$ cat src/rtl/imem_loader.sv
// Boot loader: assembles a little-endian byte stream into words, writes them to instruction
// memory and holds the core in reset until the image is in. Optional IMEM_LOADER_CHECKSUM_EN.
module imem_loader #(
    parameter int DATA_WIDTH = 32,
    parameter int ADDR_WIDTH = 12
) (
    input  logic                  clk,
    input  logic                  rst,
    input  logic                  in_valid,
    input  logic [7:0]            in_data,
    output logic                  in_ready,
    output logic                  imem_we,
    output logic [ADDR_WIDTH-1:0] imem_addr,
    output logic [DATA_WIDTH-1:0] imem_wdata,
    output logic                  cpu_rst,
    output logic                  done,
    output logic                  error
);

    localparam logic [31:0] MAX_WORDS = 32'(2 ** (ADDR_WIDTH - 2));

`ifdef IMEM_LOADER_CHECKSUM_EN
    typedef enum logic [2:0] {S_LEN, S_DATA, S_CHK, S_RUN, S_ERR} state_t;
    localparam state_t AFTER_DATA = S_CHK;
`else
    typedef enum logic [2:0] {S_LEN, S_DATA, S_RUN, S_ERR} state_t;
    localparam state_t AFTER_DATA = S_RUN;
`endif

    state_t                  state;
    state_t                  state_next;
    logic [1:0]              byte_cnt;
    logic [23:0]             asm_lo;
    logic [ADDR_WIDTH-2:0]   word_idx;
    logic [31:0]             len;
    logic                    take;
    logic                    last_byte;
    logic [DATA_WIDTH-1:0]   word;
`ifdef IMEM_LOADER_CHECKSUM_EN
    logic [31:0]             acc;
`endif

    // The fourth byte completes a word in the same cycle it arrives, so use it directly.
    assign take      = in_valid & in_ready;
    assign last_byte = take && (byte_cnt == 2'd3);
    assign word      = {in_data, asm_lo};

    always_ff @(posedge clk) begin
        if (rst) state <= S_LEN;
        else     state <= state_next;
    end

    always_comb begin
        state_next = state;
        case (state)
            S_LEN: begin
                if (last_byte) begin
                    if (word > MAX_WORDS)  state_next = S_ERR;
                    else if (word == '0)   state_next = AFTER_DATA;
                    else                   state_next = S_DATA;
                end
            end
            S_DATA: begin
                if (last_byte && (32'(word_idx) == len - 32'd1)) state_next = AFTER_DATA;
            end
`ifdef IMEM_LOADER_CHECKSUM_EN
            S_CHK: begin
                if (last_byte) state_next = (word == acc) ? S_RUN : S_ERR;
            end
`endif
            default: state_next = state;
        endcase
    end

    always_comb begin
        in_ready = 1'b0;
        case (state)
            S_LEN, S_DATA: in_ready = 1'b1;
`ifdef IMEM_LOADER_CHECKSUM_EN
            S_CHK:         in_ready = 1'b1;
`endif
            default:       in_ready = 1'b0;
        endcase
    end

    // Datapath and registered outputs; cpu_rst/done/error lag the state by one cycle so the
    // final write strobe always lands before the core leaves reset.
    always_ff @(posedge clk) begin
        if (rst) begin
            byte_cnt   <= '0;
            asm_lo     <= '0;
            word_idx   <= '0;
            len        <= '0;
            imem_we    <= 1'b0;
            imem_addr  <= '0;
            imem_wdata <= '0;
            cpu_rst    <= 1'b1;
            done       <= 1'b0;
            error      <= 1'b0;
`ifdef IMEM_LOADER_CHECKSUM_EN
            acc        <= '0;
`endif
        end else begin
            imem_we <= 1'b0;
            cpu_rst <= (state != S_RUN);
            done    <= (state == S_RUN);
            error   <= (state == S_ERR);
            if (take) begin
                byte_cnt <= byte_cnt + 2'd1;
                case (byte_cnt)
                    2'd0:    asm_lo[7:0]   <= in_data;
                    2'd1:    asm_lo[15:8]  <= in_data;
                    2'd2:    asm_lo[23:16] <= in_data;
                    default: ;
                endcase
            end
            if (last_byte && (state == S_LEN)) len <= word;
            if (last_byte && (state == S_DATA)) begin
                imem_we    <= 1'b1;
                imem_addr  <= {word_idx[ADDR_WIDTH-3:0], 2'b00};
                imem_wdata <= word;
                word_idx   <= word_idx + (ADDR_WIDTH - 1)'(1);
`ifdef IMEM_LOADER_CHECKSUM_EN
                acc        <= acc + word;
`endif
            end
        end
    end

endmodule

$ cat config.mk
export PLATFORM = ihp-sg13g2
export DESIGN_NAME = imem_loader
export DESIGN_NICKNAME = d
export VERILOG_FILES = /design/src/rtl/imem_loader.sv
export SDC_FILE = /design/constraint.sdc
export NUM_CORES = 1
export LEC_CHECK = 0
export CAP_MARGIN = 5
export CORE_ASPECT_RATIO = 0.8
export CORE_UTILIZATION = 62
export DETAILED_ROUTE_END_ITERATION = 16
export DONT_BUFFER_PORTS = 1
export GPL_TIMING_DRIVEN = 0
export PLACE_DENSITY = 0.82
export SLEW_MARGIN = 40
export SYNTH_ARGS = -nofsm -noshare
export SYNTH_HDL_FRONTEND = slang
export SYNTH_SLANG_ARGS = --single-unit
$ cat constraint.sdc
create_clock -name clk -period 1.6 [get_ports clk]
set_input_delay 0.32 -clock clk [delete_from_list [all_inputs] [get_ports clk]]
set_output_delay 0.32 -clock clk [all_outputs]
set_load 0.05 [all_outputs]
$ cat ihp-sg13g2_excerpts/config.mk
# Some lines of ihp-sg13g2/config.mk
# The design's config.mk overrides what is set with ?=.
export DONT_USE_CELLS += \
sg13g2_lgcp_1 \
sg13g2_sighold \
sg13g2_slgcp_1 \
sg13g2_dfrbp_2
export IO_PLACER_V ?= Metal2
export IO_PLACER_H ?= Metal3
export CORE_MARGIN ?= 17.5
export PLACE_DENSITY ?= 0.65
export MIN_ROUTING_LAYER    ?= Metal2
export MAX_ROUTING_LAYER    ?= Metal5
$ cat ihp-sg13g2_excerpts/tech.lef
# Some lines of ihp-sg13g2/lef/sg13g2_tech.lef
LAYER Metal1
  TYPE ROUTING ;
  DIRECTION HORIZONTAL ;
  PITCH 0.42 ;
  WIDTH 0.16 ;
END Metal1
LAYER Metal2
  TYPE ROUTING ;
  DIRECTION VERTICAL ;
  PITCH 0.48 ;
  WIDTH 0.20 ;
END Metal2
LAYER Metal3
  TYPE ROUTING ;
  DIRECTION HORIZONTAL ;
  PITCH 0.42 ;
  WIDTH 0.20 ;
END Metal3
LAYER Metal4
  TYPE ROUTING ;
  DIRECTION VERTICAL ;
  PITCH 0.48 ;
  WIDTH 0.20 ;
END Metal4
LAYER Metal5
  TYPE ROUTING ;
  DIRECTION HORIZONTAL ;
  PITCH 0.42 ;
  WIDTH 0.20 ;
END Metal5
# Some lines of ihp-sg13g2/lef/sg13g2_stdcell.lef
SITE CoreSite
  CLASS CORE ;
  SIZE 0.48 BY 3.78 ;
END CoreSite
$ cat ihp-sg13g2_excerpts/setRC.tcl
# Some lines of ihp-sg13g2/setRC.tcl
# kohm/um and pF/um, for estimates until the routed wires are extracted.
set_layer_rc -layer Metal2 -resistance 2.53519E-03 -capacitance 1.69121E-04
set_layer_rc -layer Metal3 -resistance 1.54329E-03 -capacitance 1.82832E-04
set_layer_rc -layer Metal4 -resistance 6.31424E-04 -capacitance 1.66454E-04
set_layer_rc -layer Metal5 -resistance 6.84051E-04 -capacitance 8.57431E-05
set_wire_rc -signal -resistance 2.07259E-03 -capacitance 1.73072E-04
set_wire_rc -clock -resistance 2.48603E-03 -capacitance 1.44812E-04
$ cat ihp-sg13g2_excerpts/cells.lib
/* An excerpt, not the whole library; the values are those that the flow read. It holds, for a
   selection of cell families, the type with the most total area after synthesis of run 1. It also
   covers part of the worst setup path after layout of run 1. Some of that path's arcs have their
   delay table, with only the index points near the path's slews and loads. Of an arc's conditions,
   only those that set its delay on the path are kept. The other tables are samples, cut to their
   first index points. Everything else is left out. */
/* ihp-sg13g2/lib/sg13g2_stdcell_typ_1p20V_25C.lib */
library (sg13g2_stdcell_typ_1p20V_25C) {
  delay_model : table_lookup;
  capacitive_load_unit (1,pf);
  leakage_power_unit : "1pW";
  time_unit : "1ns";
  voltage_unit : "1V";
  nom_temperature : 25;
  nom_voltage : 1.2;
  operating_conditions (sg13g2_stdcell_typ_1p20V_25C) {
    process : 1;
    temperature : 25;
    voltage : 1.2;
  }
  lu_table_template (TIMING_DELAY_7x7ds1) {
    variable_1 : input_net_transition;
    variable_2 : total_output_net_capacitance;
  }
  power_lut_template (passive_POWER_7x1ds1) {
    variable_1 : input_transition_time;
  }
  cell (sg13g2_a21oi_1) {
    area : 9.072;
    cell_leakage_power : 114.477;
    pin (Y) {
      direction : "output";
      function : "!((A1*A2)+B1)";
      max_capacitance : 0.3;
    }
    pin (A1) {
      direction : "input";
      capacitance : 0.00301392;
    }
    pin (A2) {
      direction : "input";
      capacitance : 0.00304949;
    }
    pin (B1) {
      direction : "input";
      capacitance : 0.00287829;
    }
  }
  cell (sg13g2_a221oi_1) {
    area : 14.5152;
    pin (Y) {
      direction : "output";
      function : "!((A1*A2)+(B1*B2)+C1)";
      max_capacitance : 0.3;
      timing () {
        related_pin : "B2";
        timing_sense : negative_unate;
        timing_type : combinational;
        when : "(A1 * !A2 * B1 * !C1)";
        cell_rise (TIMING_DELAY_7x7ds1) {
          index_1 ("0.0966, 0.174, 0.3294");
          index_2 ("0.001, 0.0234");
          values ( \
            "0.136267, 0.33759", \
            "0.157489, 0.364341", \
            "0.190059, 0.415989" \
          );
        }
      }
    }
    pin (A1) {
      direction : "input";
      capacitance : 0.00296655;
    }
    pin (A2) {
      direction : "input";
      capacitance : 0.00300247;
    }
    pin (B1) {
      direction : "input";
      capacitance : 0.00292453;
    }
    pin (B2) {
      direction : "input";
      capacitance : 0.00302059;
    }
    pin (C1) {
      direction : "input";
      capacitance : 0.0028559;
    }
  }
  cell (sg13g2_and3_1) {
    area : 12.7008;
    pin (X) {
      direction : "output";
      function : "(A*B*C)";
      max_capacitance : 0.3;
      timing () {
        related_pin : "B";
        timing_sense : positive_unate;
        timing_type : combinational;
        cell_rise (TIMING_DELAY_7x7ds1) {
          index_1 ("0.0966, 0.174");
          index_2 ("0.001, 0.0234");
          values ( \
            "0.129781, 0.205969", \
            "0.152556, 0.230409" \
          );
        }
      }
    }
    pin (A) {
      direction : "input";
      capacitance : 0.00253572;
    }
    pin (B) {
      direction : "input";
      capacitance : 0.00251441;
    }
    pin (C) {
      direction : "input";
      capacitance : 0.00252248;
    }
  }
  cell (sg13g2_buf_1) {
    area : 7.2576;
    cell_leakage_power : 110.317;
    pin (X) {
      direction : "output";
      function : "A";
      max_capacitance : 0.3;
    }
    pin (A) {
      direction : "input";
      capacitance : 0.00226339;
    }
  }
  cell (sg13g2_dfrbpq_1) {
    area : 48.9888;
    cell_leakage_power : 510.516;
    pin (Q) {
      direction : "output";
      function : "IQ";
      max_capacitance : 0.3;
      timing () {
        related_pin : "CLK";
        timing_sense : non_unate;
        timing_type : rising_edge;
        cell_fall (TIMING_DELAY_7x7ds1) {
          index_1 ("0.0186, 0.0966, 0.174");
          index_2 ("0.001, 0.0234, 0.039");
          values ( \
            "0.154285, 0.209118, 0.243731", \
            "0.191894, 0.246853, 0.281603", \
            "0.217177, 0.272107, 0.306819" \
          );
        }
      }
    }
    pin (CLK) {
      direction : "input";
      capacitance : 0.00276968;
      internal_power () {
        rise_power (passive_POWER_7x1ds1) {
          index_1 ("0.0186, 0.0966");
          values ( \
            "0.0110468, 0.0106605" \
          );
        }
      }
    }
    pin (D) {
      direction : "input";
      capacitance : 0.00141962;
    }
    pin (RESET_B) {
      direction : "input";
      capacitance : 0.00508666;
    }
    ff (IQ,IQN) {
      clear : "RESET_B'";
      clocked_on : "CLK";
      next_state : "D";
    }
  }
  cell (sg13g2_nand2_1) {
    area : 7.2576;
    cell_leakage_power : 81.2456;
    pin (Y) {
      direction : "output";
      function : "!(A*B)";
      max_capacitance : 0.3;
    }
    pin (A) {
      direction : "input";
      capacitance : 0.00288593;
    }
    pin (B) {
      direction : "input";
      capacitance : 0.00297812;
    }
  }
  cell (sg13g2_nand4_1) {
    area : 10.8864;
    pin (Y) {
      direction : "output";
      function : "!(A*B*C*D)";
      max_capacitance : 0.3;
      timing () {
        related_pin : "C";
        timing_sense : negative_unate;
        timing_type : combinational;
        cell_fall (TIMING_DELAY_7x7ds1) {
          index_1 ("0.0186, 0.0966, 0.174, 0.3294");
          index_2 ("0.001, 0.0234, 0.039");
          values ( \
            "0.0791897, 0.257114, 0.379621", \
            "0.10484, 0.287102, 0.410026", \
            "0.122763, 0.31317, 0.436788", \
            "0.149237, 0.359991, 0.487556" \
          );
        }
      }
    }
    pin (A) {
      direction : "input";
      capacitance : 0.00287103;
    }
    pin (B) {
      direction : "input";
      capacitance : 0.00301034;
    }
    pin (C) {
      direction : "input";
      capacitance : 0.00302907;
    }
    pin (D) {
      direction : "input";
      capacitance : 0.00299934;
    }
  }
  cell (sg13g2_nor4_2) {
    area : 21.7728;
    pin (Y) {
      direction : "output";
      function : "!(A+B+C+D)";
      max_capacitance : 0.6;
      timing () {
        related_pin : "A";
        timing_sense : negative_unate;
        timing_type : combinational;
        cell_rise (TIMING_DELAY_7x7ds1) {
          index_1 ("0.0186, 0.0966");
          index_2 ("0.001, 0.0468, 0.078");
          values ( \
            "0.111204, 0.386114, 0.570494", \
            "0.13666, 0.41212, 0.597162" \
          );
        }
      }
      timing () {
        related_pin : "C";
        timing_sense : negative_unate;
        timing_type : combinational;
        cell_rise (TIMING_DELAY_7x7ds1) {
          index_1 ("0.0966, 0.174, 0.3294");
          index_2 ("0.001, 0.0468");
          values ( \
            "0.115165, 0.392629", \
            "0.13108, 0.416917", \
            "0.153907, 0.466131" \
          );
        }
      }
    }
    pin (A) {
      direction : "input";
      capacitance : 0.00575888;
    }
    pin (B) {
      direction : "input";
      capacitance : 0.00571716;
    }
    pin (C) {
      direction : "input";
      capacitance : 0.00567206;
    }
    pin (D) {
      direction : "input";
      capacitance : 0.00553397;
    }
  }
}
# The excerpt's cells in the synthesized netlist of run 1
# synth_cell_usage
cell_type,n,area_um2
dfrbpq_1,117,5731.7
nand2_1,195,1415.2
a21oi_1,103,934.4
buf_1,40,290.3
nand4_1,8,87.1
a221oi_1,2,29.0
and3_1,2,25.4
nor4_2,1,21.8
other types (24),132,1346.2
all cells,600,9881.2

# Cell delays on the worst setup path of the routed design of run 1
# Extracted parasitics: loads include the wires, and delays are computed at the effective capacitance, not at the whole load.
# layout_path_start
path_type,flip-flop to flip-flop
launch_clk_at_ns,0.3591
# layout_path_arcs
cell_type,pins,edge_in_out,wire_delay_in_ns,input_transition_ns,load_pF,arc_delay_ns,out_arrival_ns
dfrbpq_1,CLK to Q,rise to fall,0.0000,0.0224,0.0150,0.1903,0.5494
nor4_2,A to Y,fall to rise,0.0003,0.0541,0.0116,0.1864,0.7361
nand4_1,C to Y,rise to fall,0.0002,0.1554,0.0244,0.3146,1.0509
nor4_2,C to Y,fall to rise,0.0008,0.2948,0.0068,0.1874,1.2391
and3_1,B to X,rise to rise,0.0001,0.1465,0.0048,0.1574,1.3966
nand4_1,C to Y,rise to fall,0.0000,0.0399,0.0100,0.1580,1.5547
a221oi_1,B2 to Y,fall to rise,0.0001,0.1524,0.0033,0.1728,1.7276
# layout_path_end
arrival_time_ns,1.7277
required_time_ns,1.8176
path_slack_ns,0.0900

==> results summary, run 1 <==
The total design power came out at ~0.0084 W. The number of synthesized register bits is about 120. The count of maximum capacitance violations came out at 0. The data required time at the worst endpoint came out at about 1800 ps. The final hold violation count is 0.

The tree is rooted in a buf_8. The number of max-slew violations in the final report came out at 0. At the pin with the least slew margin, the transition time is between 300 and 400 ps.

The die boundary width is between 150 and 200 um. The floorplan has 29 rows. The repair_antennas step left the layout with diodes totalling 0. In this run, distinct cell masters in the synthesized netlist total 32. The synthesized-area fraction occupied by xor and xnor cells is 2.938%. STA classifies the critical path startpoint as a flip-flop.

The worst setup path is of the reg -> reg kind. The first global-routing pass estimated 33910 um of wire. The final count of negative-setup-slack endpoints is 0. In this run the deepest clock path goes through 3 buffers. Power spread over the standard cell area amounts to 668.6 nW/um^2. For this run, the number of Yosys warnings is 1. The peak fanout along the critical path is 2. The number of nets in the final layout is ~810. Headroom to the max-slew limit came out at 87.05%. The most used flip-flop cell after synthesis is dfrbpq_1. The largest single stage delay on the critical path is 310 ps. The via total after detailed routing is approximately 4900. The post-route clock period utilization came out at 94.38%. For this design the top-level I/O count stands at 60. Summed over all layers, the global routing overflow is 0.

The cell at the slowest stage of the critical path is nand4_1. The synthesized instance count came out at 600. The post-CTS clock slew at the launch and capture registers of the worst setup and hold paths came out at around 20 ps.

Setup repair after global routing could not meet its margin everywhere. The maximum clock rate is 662.2 MHz. The area of combinational cells with multiple inputs is roughly 3800 um^2. The checks that failed: fanout limit. The main combinational cell family by area after synthesis is simple AND/OR/NAND/NOR gates.

The final-layout fill cell count is ~570. The well tap count came out at 0. The synthesized-area fraction occupied by ao, oa, aoi and oai cells came out at 10.76%. The synthesized area is 9881 um^2. The number of buffers created by CTS came out at 49. In this run the worst hold path is classified as in -> reg. STA classifies the critical path endpoint as a flip-flop. The sequential standard cell area is 5732 um^2. The HPWL after detailed placement came out at 15330 um. The arrival time of the worst setup path is roughly 1700 ps. The via count of the first global-routing pass is 4759.

The most used standard cell by instance count after synthesis is nand2_1. The kind of cell adding the most delay to the critical path is simple AND/OR/NAND/NOR gates. The later pin in the worst-skew pair is clocked with a latency of around 360 ps. The antenna violation net count after detailed routing is 0. The number of max-fanout violations in the final report is 1. The share of post-route cells with drive strength above 1 is 7.540%.

Walking the worst path, the cells encountered are nor4_2, nand4_1, nor4_2, and3_1, nand4_1, a221oi_1. The initial antenna violation count came out at 0. The post-detailed-route DRC marker count is 0. dfrbpq_1 takes more of the synthesized area than any other cell. TritonCTS built the clock tree. The sequential-to-total area share from yosys stat is 58.01%. Wires add up to 22090 um. The pre-antenna-repair detailed-routing pass consisted of 4 iterations. The initial cell density of the core is 64.09%.

After synthesis, the share of cell area in mux cells is less than 1%. The die height is 147.9 um. The sum of buffers and inverters on the critical path came out at 0. The final RePlAce weighted congestion is slightly below 0.5.

The clock drives 117 sinks. The worst clock skew is 6.274 ps. The maximum number of pins on one net before global-route repair came out at 17. The area of the die came out at 26050 um^2.

Dividing the detail-routed wire length by the instance count gives 27.31 um. By area the synthesized netlist is led by dfrbpq_1 58%, nand2_1 14%, a21oi_1 9.5%. The simple-gate share of the synthesized area is 23.56%. The largest vdd supply drop came out at around 7.1 mV. The number of I/O port buffers is 0. The leakage power came out at 267.6 nW. The detail-routed via count per cell came out at just over 6.

The count of H-tree levels built during CTS came out at 5. Relative to the synthesized area, the layout overhead comes to 27.16%. By count the netlist is led by 195 x nand2_1, 117 x dfrbpq_1, 103 x a21oi_1. The share of the synthesized area in the top cell type came out at 58.01%. The initial DRC count is 350.

The worst hold-check slack came out at 67.49 ps. The average instance in the mapped netlist occupies roughly 16 um^2. The shortest period the worst path allows is 1510 ps. Global routing used between 10% and 20% of the available tracks. The run finished, with violations left. The core footprint is around 15000 um^2.
[area by class of cell]
cell class                      instances  share of cell area (%)
Sequential cell                       117                   45.62
Multi-Input combinational cell        430                   30.14
Clock buffer                           49                   11.97
Tie cell                              119                   6.874
Buffer                                 43                   2.686
Timing Repair Buffer                   32                   1.892
Clock inverter                         11                  0.4765
Inverter                                8                  0.3466
[worst register-to-register path: stages (launching register included)]
cell and delay [ps]:
dfrbpq_1 190, nor4_2 190, nand4_1 310, nor4_2 190, and3_1 160, nand4_1 160, a221oi_1 170
[cells in the final DEF, fill, tap and decap left out, types with 2 or more instances in the layout]
cell type | synthesis | routed
a21o_1 | 2 | 2
a21oi_1 | 103 | 103
a221oi_1 | 2 | 2
and2_1 | 10 | 10
and3_1 | 2 | 2
buf_1 | 40 | 69
buf_16 | 0 | 16
buf_2 | 1 | 4
buf_8 | 1 | 34
dfrbpq_1 | 117 | 117
inv_1 | 8 | 19
mux2_1 | 4 | 4
nand2_1 | 195 | 195
nand3_1 | 6 | 6
nand4_1 | 8 | 8
nor2_1 | 27 | 27
nor2b_1 | 12 | 12
nor3_1 | 7 | 7
nor4_1 | 13 | 10
nor4_2 | 1 | 4
o21ai_1 | 7 | 7
or2_1 | 2 | 2
or3_1 | 3 | 3
or4_1 | 2 | 2
tiehi | 1 | 117
tielo | 1 | 2
xnor2_1 | 13 | 13
xor2_1 | 7 | 7
[state kept, by name, indices dropped and copies added (netlist names)]
register / count
asm_lo: 24
byte_cnt: 2
cpu_rst: 1
done: 1
error: 1
imem_addr: 10
imem_wdata: 32
imem_we: 1
len: 32
state: 2
word_idx: 11
[layer usage]
metal	global-route usage [%]	wire (um)
Metal5	0	0
Metal4	0.6157	1269
Metal3	18.52	9856
Metal2	28.62	10960
[final timing paths]
check,start,end,slack [ps],cells after the start
setup / recovery,len[12],state[1],90,6
hold / removal,in_data[1],asm_lo[17],70,2
setup reg to reg,len[12],state[1],90,6
hold reg to reg,len[30],len[30],300,2
[kinds of logic after synthesis]
| group | Yosys count |
|---|---|
| simple gates | 291 |
| mux | 4 |
| flops | 117 |
| other cells | 2 |
| compound gates | 115 |
| xor+xnor | 20 |
| buf+inv | 51 |
[through the flow]
step / instance area, um^2 / TNS [ps] / instances / util [%] / worst slack [ps]
after floorplan: 10730 / 0 / 717 / - / 213.9
after global placement: 10730 / 0 / 717 / 69.60 / 25.01
after detailed placement: 10950 / -6.323 / 747 / 71.01 / -6.323
after CTS: 12510 / 0 / 807 / 81.16 / 54.82
after global routing: 12560 / -28.97 / 809 / 81.50 / -28.97
final: 12560 / 0 / 809 / 81.50 / 89.96
[power by group]
part | switching [W] | internal [W] | total [W]
clock network | 0.00119 | 0.00298 | 0.00417
registers | 0.0000293 | 0.00401 | 0.00404
logic | 0.000144 | 0.0000511 | 0.000195
total | 0.00136 | 0.00704 | 0.00840
[repair_timing]
| action | in CTS | in global routing |
|---|---|---|
| hold endpoints to repair | 0 | 0 |
| gates resized for setup | 0 | 5 |
| setup endpoints to repair | 0 | 6 |
| setup buffers | 0 | 2 |
| hold buffers | 0 | 0 |
Note: power is estimated with default switching activity, not from simulation.
==> run 2, diff against run 1 <==
--- a/config.mk
+++ b/config.mk
@@ -5,13 +5,14 @@
 export SDC_FILE = /design/constraint.sdc
 export NUM_CORES = 1
 export LEC_CHECK = 0
+export ABC_AREA = 1
 export CAP_MARGIN = 5
 export CORE_ASPECT_RATIO = 0.8
-export CORE_UTILIZATION = 62
+export CORE_UTILIZATION = 55
 export DETAILED_ROUTE_END_ITERATION = 16
 export DONT_BUFFER_PORTS = 1
 export GPL_TIMING_DRIVEN = 0
-export PLACE_DENSITY = 0.82
+export PLACE_DENSITY = 0.74
 export SLEW_MARGIN = 40
 export SYNTH_ARGS = -nofsm -noshare
 export SYNTH_HDL_FRONTEND = slang
==> run 2 against run 1 <==
Effect of this change: the run still ends with fanout limit unresolved; synthesized cell count grew 4.3%; critical path type unchanged; via count shrank 3.1%; first-iteration DRC count shrank 16%; largest cell class unchanged; critical path depth grew 8.
==> results summary, run 2 <==
The die height is 155.1 um (+4.8%). The data required time at the worst endpoint is 1850 ps (+30 ps). The final count of negative-setup-slack endpoints is 0 (unchanged). The placed cell count came out at 774 (+3.6%). The post-place setup slack is -498.3 ps (-492.0 ps). The setup slack on the worst flop-to-flop path came out at 30 ps (-60 ps). The clock network fraction of design power is 48.6% (-1.0 points).

The startpoint identified for the worst hold timing path is in_data[0]. The hold path endpoint is imem_wdata[24]. The post-route clock period utilization is 97.85% (+3.5 points).

The share of the synthesized area in the top cell type was 57.81% (-0.19 points). The largest vdd supply drop is 8.162 mV (+15%). The worst hold path belongs to the class in -> reg. Setup repair after global routing could not meet its margin everywhere. The insertion delay of the later-clocked pin in the worst-skew pair came out at 370 ps (about the same).

The number of I/O port buffers is 0 (unchanged). The final worst setup slack came out at 34.39 ps (-55.57 ps). The worst setup path is captured at a flip-flop. The library cell used most frequently in the layout, excluding fill and tap cells, is tiehi.

Metal2 is the most crowded layer. The initial cell density of the core came out at 56.49% (-7.6 points). The setup total negative slack is 0 ps (unchanged).

The net switching power figure is 0.001416 W (+3.8%). The wire length after detailed routing came out at 21120 um (-4.4%). The leakage power came out at 388.3 nW (+45%). The largest area contributor in the synthesized netlist is dfrbpq_1.

The first-pass GRT wire length is 32740 um (-3.5%). The number of buffers created by CTS is 49 (unchanged). The via count of the first global-routing pass came out at 4808 (+1.0%). The HPWL after detailed placement came out at 15900 um (+3.7%). The most numerous cell type found on the critical path is nand2_2. The count of maximum capacitance violations was 0 (unchanged). The clock sink total is 117 (unchanged). The I/O pin count is 60 (unchanged). The post-CTS clock slew at the launch and capture registers of the worst setup and hold paths is 20 ps (about the same).

The initial DRC count came to 294 (-16%). The detail-routed via count per cell came out at 5.604 (-7.6%). The global-route track usage on Metal4 is 0% (-0.62 points). The end-of-flow core utilization is 72.94% (-8.6 points). After synthesis, the cell types taking the most area are dfrbpq_1 58%, a21oi_1 9.2%, o21ai_1 9.0%.

The final hold violation count is 0 (unchanged). The well tap count was 0 (unchanged). The peak fanout along the critical path was 4 (+2). The global routing usage on Metal2 is 23.66% (-5.0 points). The cell count of the worst reg-to-reg path is 14 (+8). The initial antenna violation count is 0 (unchanged). The synthesized area is 9914 um^2 (+0.33%). The cell at the slowest stage of the critical path is nand4_1. dfrbpq_1 is the most common cell in the netlist. The mean routed wirelength per cell is 24.91 um (-8.8%). Relative to the synthesized area, the layout overhead comes to 29.12%. The setup path with the least slack is of type reg -> reg. The first-pass iteration count of the detailed router came out at 4 (unchanged).

In the layout the commonest cells are 117 x tiehi, 115 x dfrbpq_1, 101 x a21oi_1. In this run the critical register-to-register path is captured at state[1]. The arrival time of the worst setup path is 1810 ps (+80 ps).

The flow ran to the end, but the final reports show violations. The number of buffers on the longest clock path is 3 (unchanged). By count the netlist is led by 117 x dfrbpq_1, 101 x a21oi_1, 98 x o21ai_1. The signal on the critical path passes through nor2_2, nand4_1, buf_2, nor4_2, nand4_1, buf_1, nand2_1, nand2_1, nand2_2, nor2b_2, nand2_2, nand2_2, nor2_1, nor2_2. The sequential cell fraction of total power is 47.7% (-0.4 points).

The largest registers in the layout are imem_wdata: 32 flops, len: 32 flops, asm_lo: 24 flops. For this run, the leading register cell type out of synthesis is dfrbpq_1. The clock root buffer is buf_8.

The number of synthesized register bits came out at 117 (unchanged). The area of the die is 28710 um^2 (+10%). The count of H-tree levels built during CTS is 5 (unchanged).

The sequential-to-total area share from yosys stat was 57.81% (-0.19 points). The CTS tree is done. The power density over the cells came out at 665.8 nW/um^2 (-0.43%). The switching share of power is 16.62% (+0.38 points).

The maximum number of pins on one net before global-route repair came out at 17 (unchanged). The worst clock skew is 12.42 ps (+6.141 ps). The cell depth of the worst min-delay path is 2 (unchanged).

The post-cts hold buffer count came out at 0 (unchanged). The per-instance average area after synthesis came out at 15.84 um^2 (-3.8%). The startpoint of the most critical register-to-register path is len[1]. The number of nets in the final layout was 850 (+4.8%). The shortest period the worst path allows is 1566 ps (+55.57 ps).

The die boundary width came out at 185.1 um (+5.1%). The post-detailed-route DRC marker count is 0 (unchanged). The slew at the pin closest to its max-slew limit came out at 260.9 ps (-63.80 ps).

The relative slew slack is 89.59% (+2.5 points). Tracing the worst setup path back leads to its startpoint at len[1]. The synthesis warning total is 1 (unchanged). The Metal3 layer usage reported by global route is 17.34% (-1.2 points). The post-route non-filler standard cell count is 848 (+4.8%).

The residual overflow from global routing came out at 0 (unchanged). The placement row count is 31 (+6.9%). The number of max-fanout violations in the final report is 1 (unchanged). The fraction of power consumed by combinational cells is 3.7% (+1.4 points). The internal power is 0.007106 W (+0.98%). The kind of start point of the critical path is a flip-flop. The final RePlAce weighted congestion came out at 0.4821 (about the same). The synthesized instance count is 626 (+4.3%). The number of max-slew violations in the final report came out at 0 (unchanged). The overall fraction of global-route tracks in use is 10.10% (-1.5 points). The number of distinct standard cells referenced by the synthesized netlist came out at 27 (-16%). The maximum clock rate is 638.7 MHz (-3.5%). The antenna violation net count after detailed routing came out at 0 (unchanged). The share of post-route cells with drive strength above 1 is 11.44% (+3.9 points). The checks that failed: fanout limit. The peak per-stage delay on the critical path is 210 ps (-100 ps).

The via total after detailed routing came to 4752 (-3.1%). The core footprint came to 17550 um^2 (+14%). The antenna diode count came out at 0 (unchanged).
-- run 2: power by group through the flow --
stage	Combinational [W]	Sequential, W	Clock (W)
detailed placement	0.000282	0.00409	0
floorplan	0.000205	0.00408	0
CTS	0.000288	0.00406	0.00416
global route	0.000352	0.00407	0.00432
finish	0.000312	0.00406	0.00415
global placement	0.000263	0.00409	0
-- run 2: area by class of cell --
cell class | count | area, um^2
buffer | 38 | 284.9
clock buffer | 49 | 1504
clock inverter | 11 | 59.88
fill | 751 | 4748
inverter | 90 | 499.0
multi-input combinational | 378 | 3426
sequential | 117 | 5735
tie | 119 | 863.7
timing repair buffer | 46 | 428.2
-- run 2: cell families after synthesis --
family	after synthesis	share of synthesized area [%]
buffers and inverters	129	7.888
AOI/OAI and AO/OA	200	18.36
xor gates and xnor gates	6	0.8785
other	2	0.1464
and+or+nand+nor	172	14.92
DFF	117	57.81
-- run 2: worst max-delay path: cells and delay by family (launching register included) --
kind          cells  cell delay [ps]
buf+inv           2              220
flops             1              190
simple gates     12             1030
-- run 2: metal layers --
metal   part of all wire (%)  wire (um)
Metal5                  0.20         42
Metal4                   3.5        733
Metal3                    47       9973
Metal2                    49      10370
-- run 2: what timing repair did --
action	in CTS	in global routing
pin swaps	2	13
cloned	0	0
gates resized for setup	18	20
setup buffers	4	11
endpoints found under the setup margin	70	79
endpoints found under the hold margin	0	0
-- run 2: per-stage QoR --
stage,area [um^2],hold slack (ps),power (W)
after floorplan,10760,261.3,0.004289
after global placement,10760,277.7,0.004354
after detailed placement,10990,278.1,0.004375
after CTS,12650,75.08,0.008511
after global routing,12800,82.02,0.008742
final,12800,84.50,0.008522
-- run 2: how the worst max path moves through the flow --
stage / end / cells after the start / slack, ps
detailed placement: imem_wdata[19] / 13 / -500
global placement: imem_wdata[19] / 11 / -270
CTS: len[21] / 12 / 2
floorplan: state[1] / 13 / 220
global route: state[1] / 15 / -90
finish: state[1] / 14 / 30
==> run 3, diff against run 2 <==
--- a/config.mk
+++ b/config.mk
@@ -12,6 +12,7 @@
 export DETAILED_ROUTE_END_ITERATION = 16
 export DONT_BUFFER_PORTS = 1
 export GPL_TIMING_DRIVEN = 0
+export HOLD_SLACK_MARGIN = 0.12
 export PLACE_DENSITY = 0.74
 export SLEW_MARGIN = 40
 export SYNTH_ARGS = -nofsm -noshare
==> run 3 against run 2 <==
Effect of this change: the run still ends with fanout limit unresolved; register-to-register slack about the same; final cell count grew 0.83%; sequential power about the same; sequential share of layout area shrank 0.42 points; highest routed layer is now Metal4.
==> results summary, run 3 (synthesis results as in run 2) <==
The run finished, with violations left. The final reports fail on fanout limit. The count of H-tree levels built during CTS was 5 (unchanged).

The setup slack on the worst flop-to-flop path came out at 30 ps (about the same). The number of max-fanout violations in the final report came out at 1 (unchanged). The worst clock skew is 10.24 ps (-2.173 ps). The area of all placed cells without fillers came to 12920 um^2 (+0.95%). The final count of negative-setup-slack endpoints is 0 (unchanged). The first-pass GRT wire length is 33390 um (+2.0%).

The die boundary width was 185.1 um (unchanged). The maximum number of pins on one net before global-route repair is 17 (unchanged). For hold timing, the worst endpoint is asm_lo[8]. The number of max-slew violations in the final report is 0 (unchanged).

In this run the top signal layer used is Metal4. The HPWL after detailed placement is 15900 um (unchanged). The setup total negative slack came out at 0 ps (unchanged). The placement row count came out at 31 (unchanged). The first element of the critical path is len[1]. The class of the worst hold path is in -> reg.

The Metal2 layer wirelength in the final routing was 10820 um (+4.3%). The clock root buffer is buf_8. The end-of-flow core utilization is 73.64% (+0.69 points). The shortest period the worst path allows came out at 1569 ps (+3.221 ps). The cell depth of the worst min-delay path came out at 2 (unchanged). The number of nets in the final layout came out at 857 (+0.82%).

The area growth from synthesis to final layout came out at 30.34%. The worst setup path is launched from a flip-flop. The final hold violation count was 0 (unchanged). The clock sink total is 117 (unchanged). The peak fanout along the critical path came to 4 (unchanged).

The initial cell density of the core is 56.49% (unchanged). The core footprint came out at 17550 um^2 (unchanged). The data required time at the worst endpoint came out at 1850 ps (about the same). The number of I/O port buffers is 0 (unchanged). The count of maximum capacitance violations was 0 (unchanged). The initial DRC count was 323 (+9.9%).

The slew at the pin closest to its max-slew limit came out at 257.5 ps (-3.387 ps). The I/O pin count came out at 60 (unchanged). The post-detailed-route DRC marker count came out at 0 (unchanged). The residual overflow from global routing is 0 (unchanged).

The die height is 155.1 um (unchanged). The first-pass iteration count of the detailed router is 4 (unchanged). The worst register-to-register path ends at state[1]. The relative slew slack came out at 89.73% (+0.14 points). The initial antenna violation count came to 0 (unchanged). The well tap count came out at 0 (unchanged). TritonCTS built the clock tree. The final RePlAce weighted congestion is 0.4821 (unchanged).

In the final layout, the registers with the most flip-flops are imem_wdata: 32 flops, len: 32 flops, asm_lo: 24 flops. The antenna diode count came to 0 (unchanged). The area of the die came out at 28710 um^2 (unchanged). The number of buffers created by CTS is 49 (unchanged). The leading cell type in the layout, fill and taps excluded is tiehi.

The post-route clock period utilization came out at 98.05% (+0.20 points). The worst hold-check slack is 125.4 ps (+40.87 ps). The via count of the first global-routing pass came out at 4858 (+1.0%).

The maximum clock rate came out at 637.4 MHz (-0.21%). The antenna violation net count after detailed routing came out at 0 (unchanged). The routed wire length on Metal3 came out at 10130 um (+1.6%). The power density over the cells came out at 662.1 nW/um^2 (-0.55%). The startpoint identified for the worst register-to-register timing path is len[1]. The arrival time of the worst setup path was 1820 ps (about the same). The Metal4 wirelength from detailed routing came out at 673 um (-8.2%). The insertion delay of the later-clocked pin in the worst-skew pair was 370 ps (about the same). The mean routed wirelength per cell is 25.29 um (+1.5%). The start-to-end type of the worst setup path is reg -> reg. In the layout the commonest cells are 117 x tiehi, 115 x dfrbpq_1, 101 x a21oi_1. The total placed instance area is 10990 um^2 (unchanged). The share of post-route cells with drive strength above 1 is 11.23% (-0.21 points).

The overall fraction of global-route tracks in use was 10.33% (+0.23 points). The worst setup path is captured at a flip-flop. The wire length after detailed routing is 21620 um (+2.4%). The largest vdd supply drop is 13.03 mV (+60%). Setup repair after global routing could not meet its margin everywhere. The via total after detailed routing is 4851 (+2.1%).

The number of buffers on the longest clock path is 3 (unchanged). The leakage power is 385.5 nW (-0.72%). The total design power came out at 0.008556 W (+0.40%). The detail-routed via count per cell was 5.674 (+1.2%).

The origin of the worst min-delay path is in_data[0]. The post-CTS clock slew at the launch and capture registers of the worst setup and hold paths came out at 20 ps (about the same). The cell count of the worst reg-to-reg path is 15 (+1).
==> run 3: cell types whose count changed in the layout (fill, tap and decap cells not counted) <==
| cell | delta |
|---|---|
| buf_1 | +1 |
| buf_2 | -1 |
| buf_4 | -1 |
| buf_8 | +1 |
| dlygate4sd3_1 | +7 |
==> run 3: final cells by class <==
class / count / area (um^2)
inverter: 90 / 499.0
clock inverter: 11 / 59.88
clock buffer: 49 / 1504
tie: 119 / 863.7
sequential: 117 / 5735
buffer: 38 / 284.9
multi-input combinational: 378 / 3426
fill: 734 / 4627
timing repair buffer: 53 / 549.8
==> run 3: layer usage <==
metal   vias up  track usage [%]
Metal5        -                0
Metal4        0          0.07817
Metal3      115            17.48
Metal2     2238            24.45
Metal1     2498                -
==> run 3: how the worst max path moves through the flow <==
stage,slack (ps),end,cells past startpoint
global placement,-270,imem_wdata[19],11
global route,-90,state[1],15
floorplan,220,state[1],13
finish,30,state[1],15
detailed placement,-500,imem_wdata[19],13
CTS,2,len[21],12
==> run 3: stage by stage <==
step / instances / worst slack (ps)
after floorplan: 743 / 215.9
after global placement: 743 / -269.7
after detailed placement: 774 / -498.3
after CTS: 843 / 2.029
after global routing: 855 / -88.48
final: 855 / 31.16
==> run 3: critical path: stages, from the launching register on <==
cell and delay, ps:
dfrbpq_2 190, nor2_2 100, nand4_1 100, buf_2 110, nor4_2 200, nand4_1 210, buf_1 120, nand2_1 40
nand2_1 60, nand2_2 60, nor2b_2 40, nand2_2 40, nand2_2 70, nand2_2 40, nand2_2 50, nor2_2 40
==> run 3: report_power, final <==
group / internal [W] / total [W] / switching (W)
logic: 0.000101 / 0.000332 / 0.000231
registers: 0.00404 / 0.00407 / 0.0000283
clock network: 0.00298 / 0.00416 / 0.00118
==> run 3: what timing repair did <==
item / CTS / global route
endpoints found under the hold margin: 18 / 1
setup buffers: 4 / 11
endpoints found under the setup margin: 70 / 79
gates resized for setup: 18 / 20
hold buffers: 6 / 1
pin swaps: 2 / 13
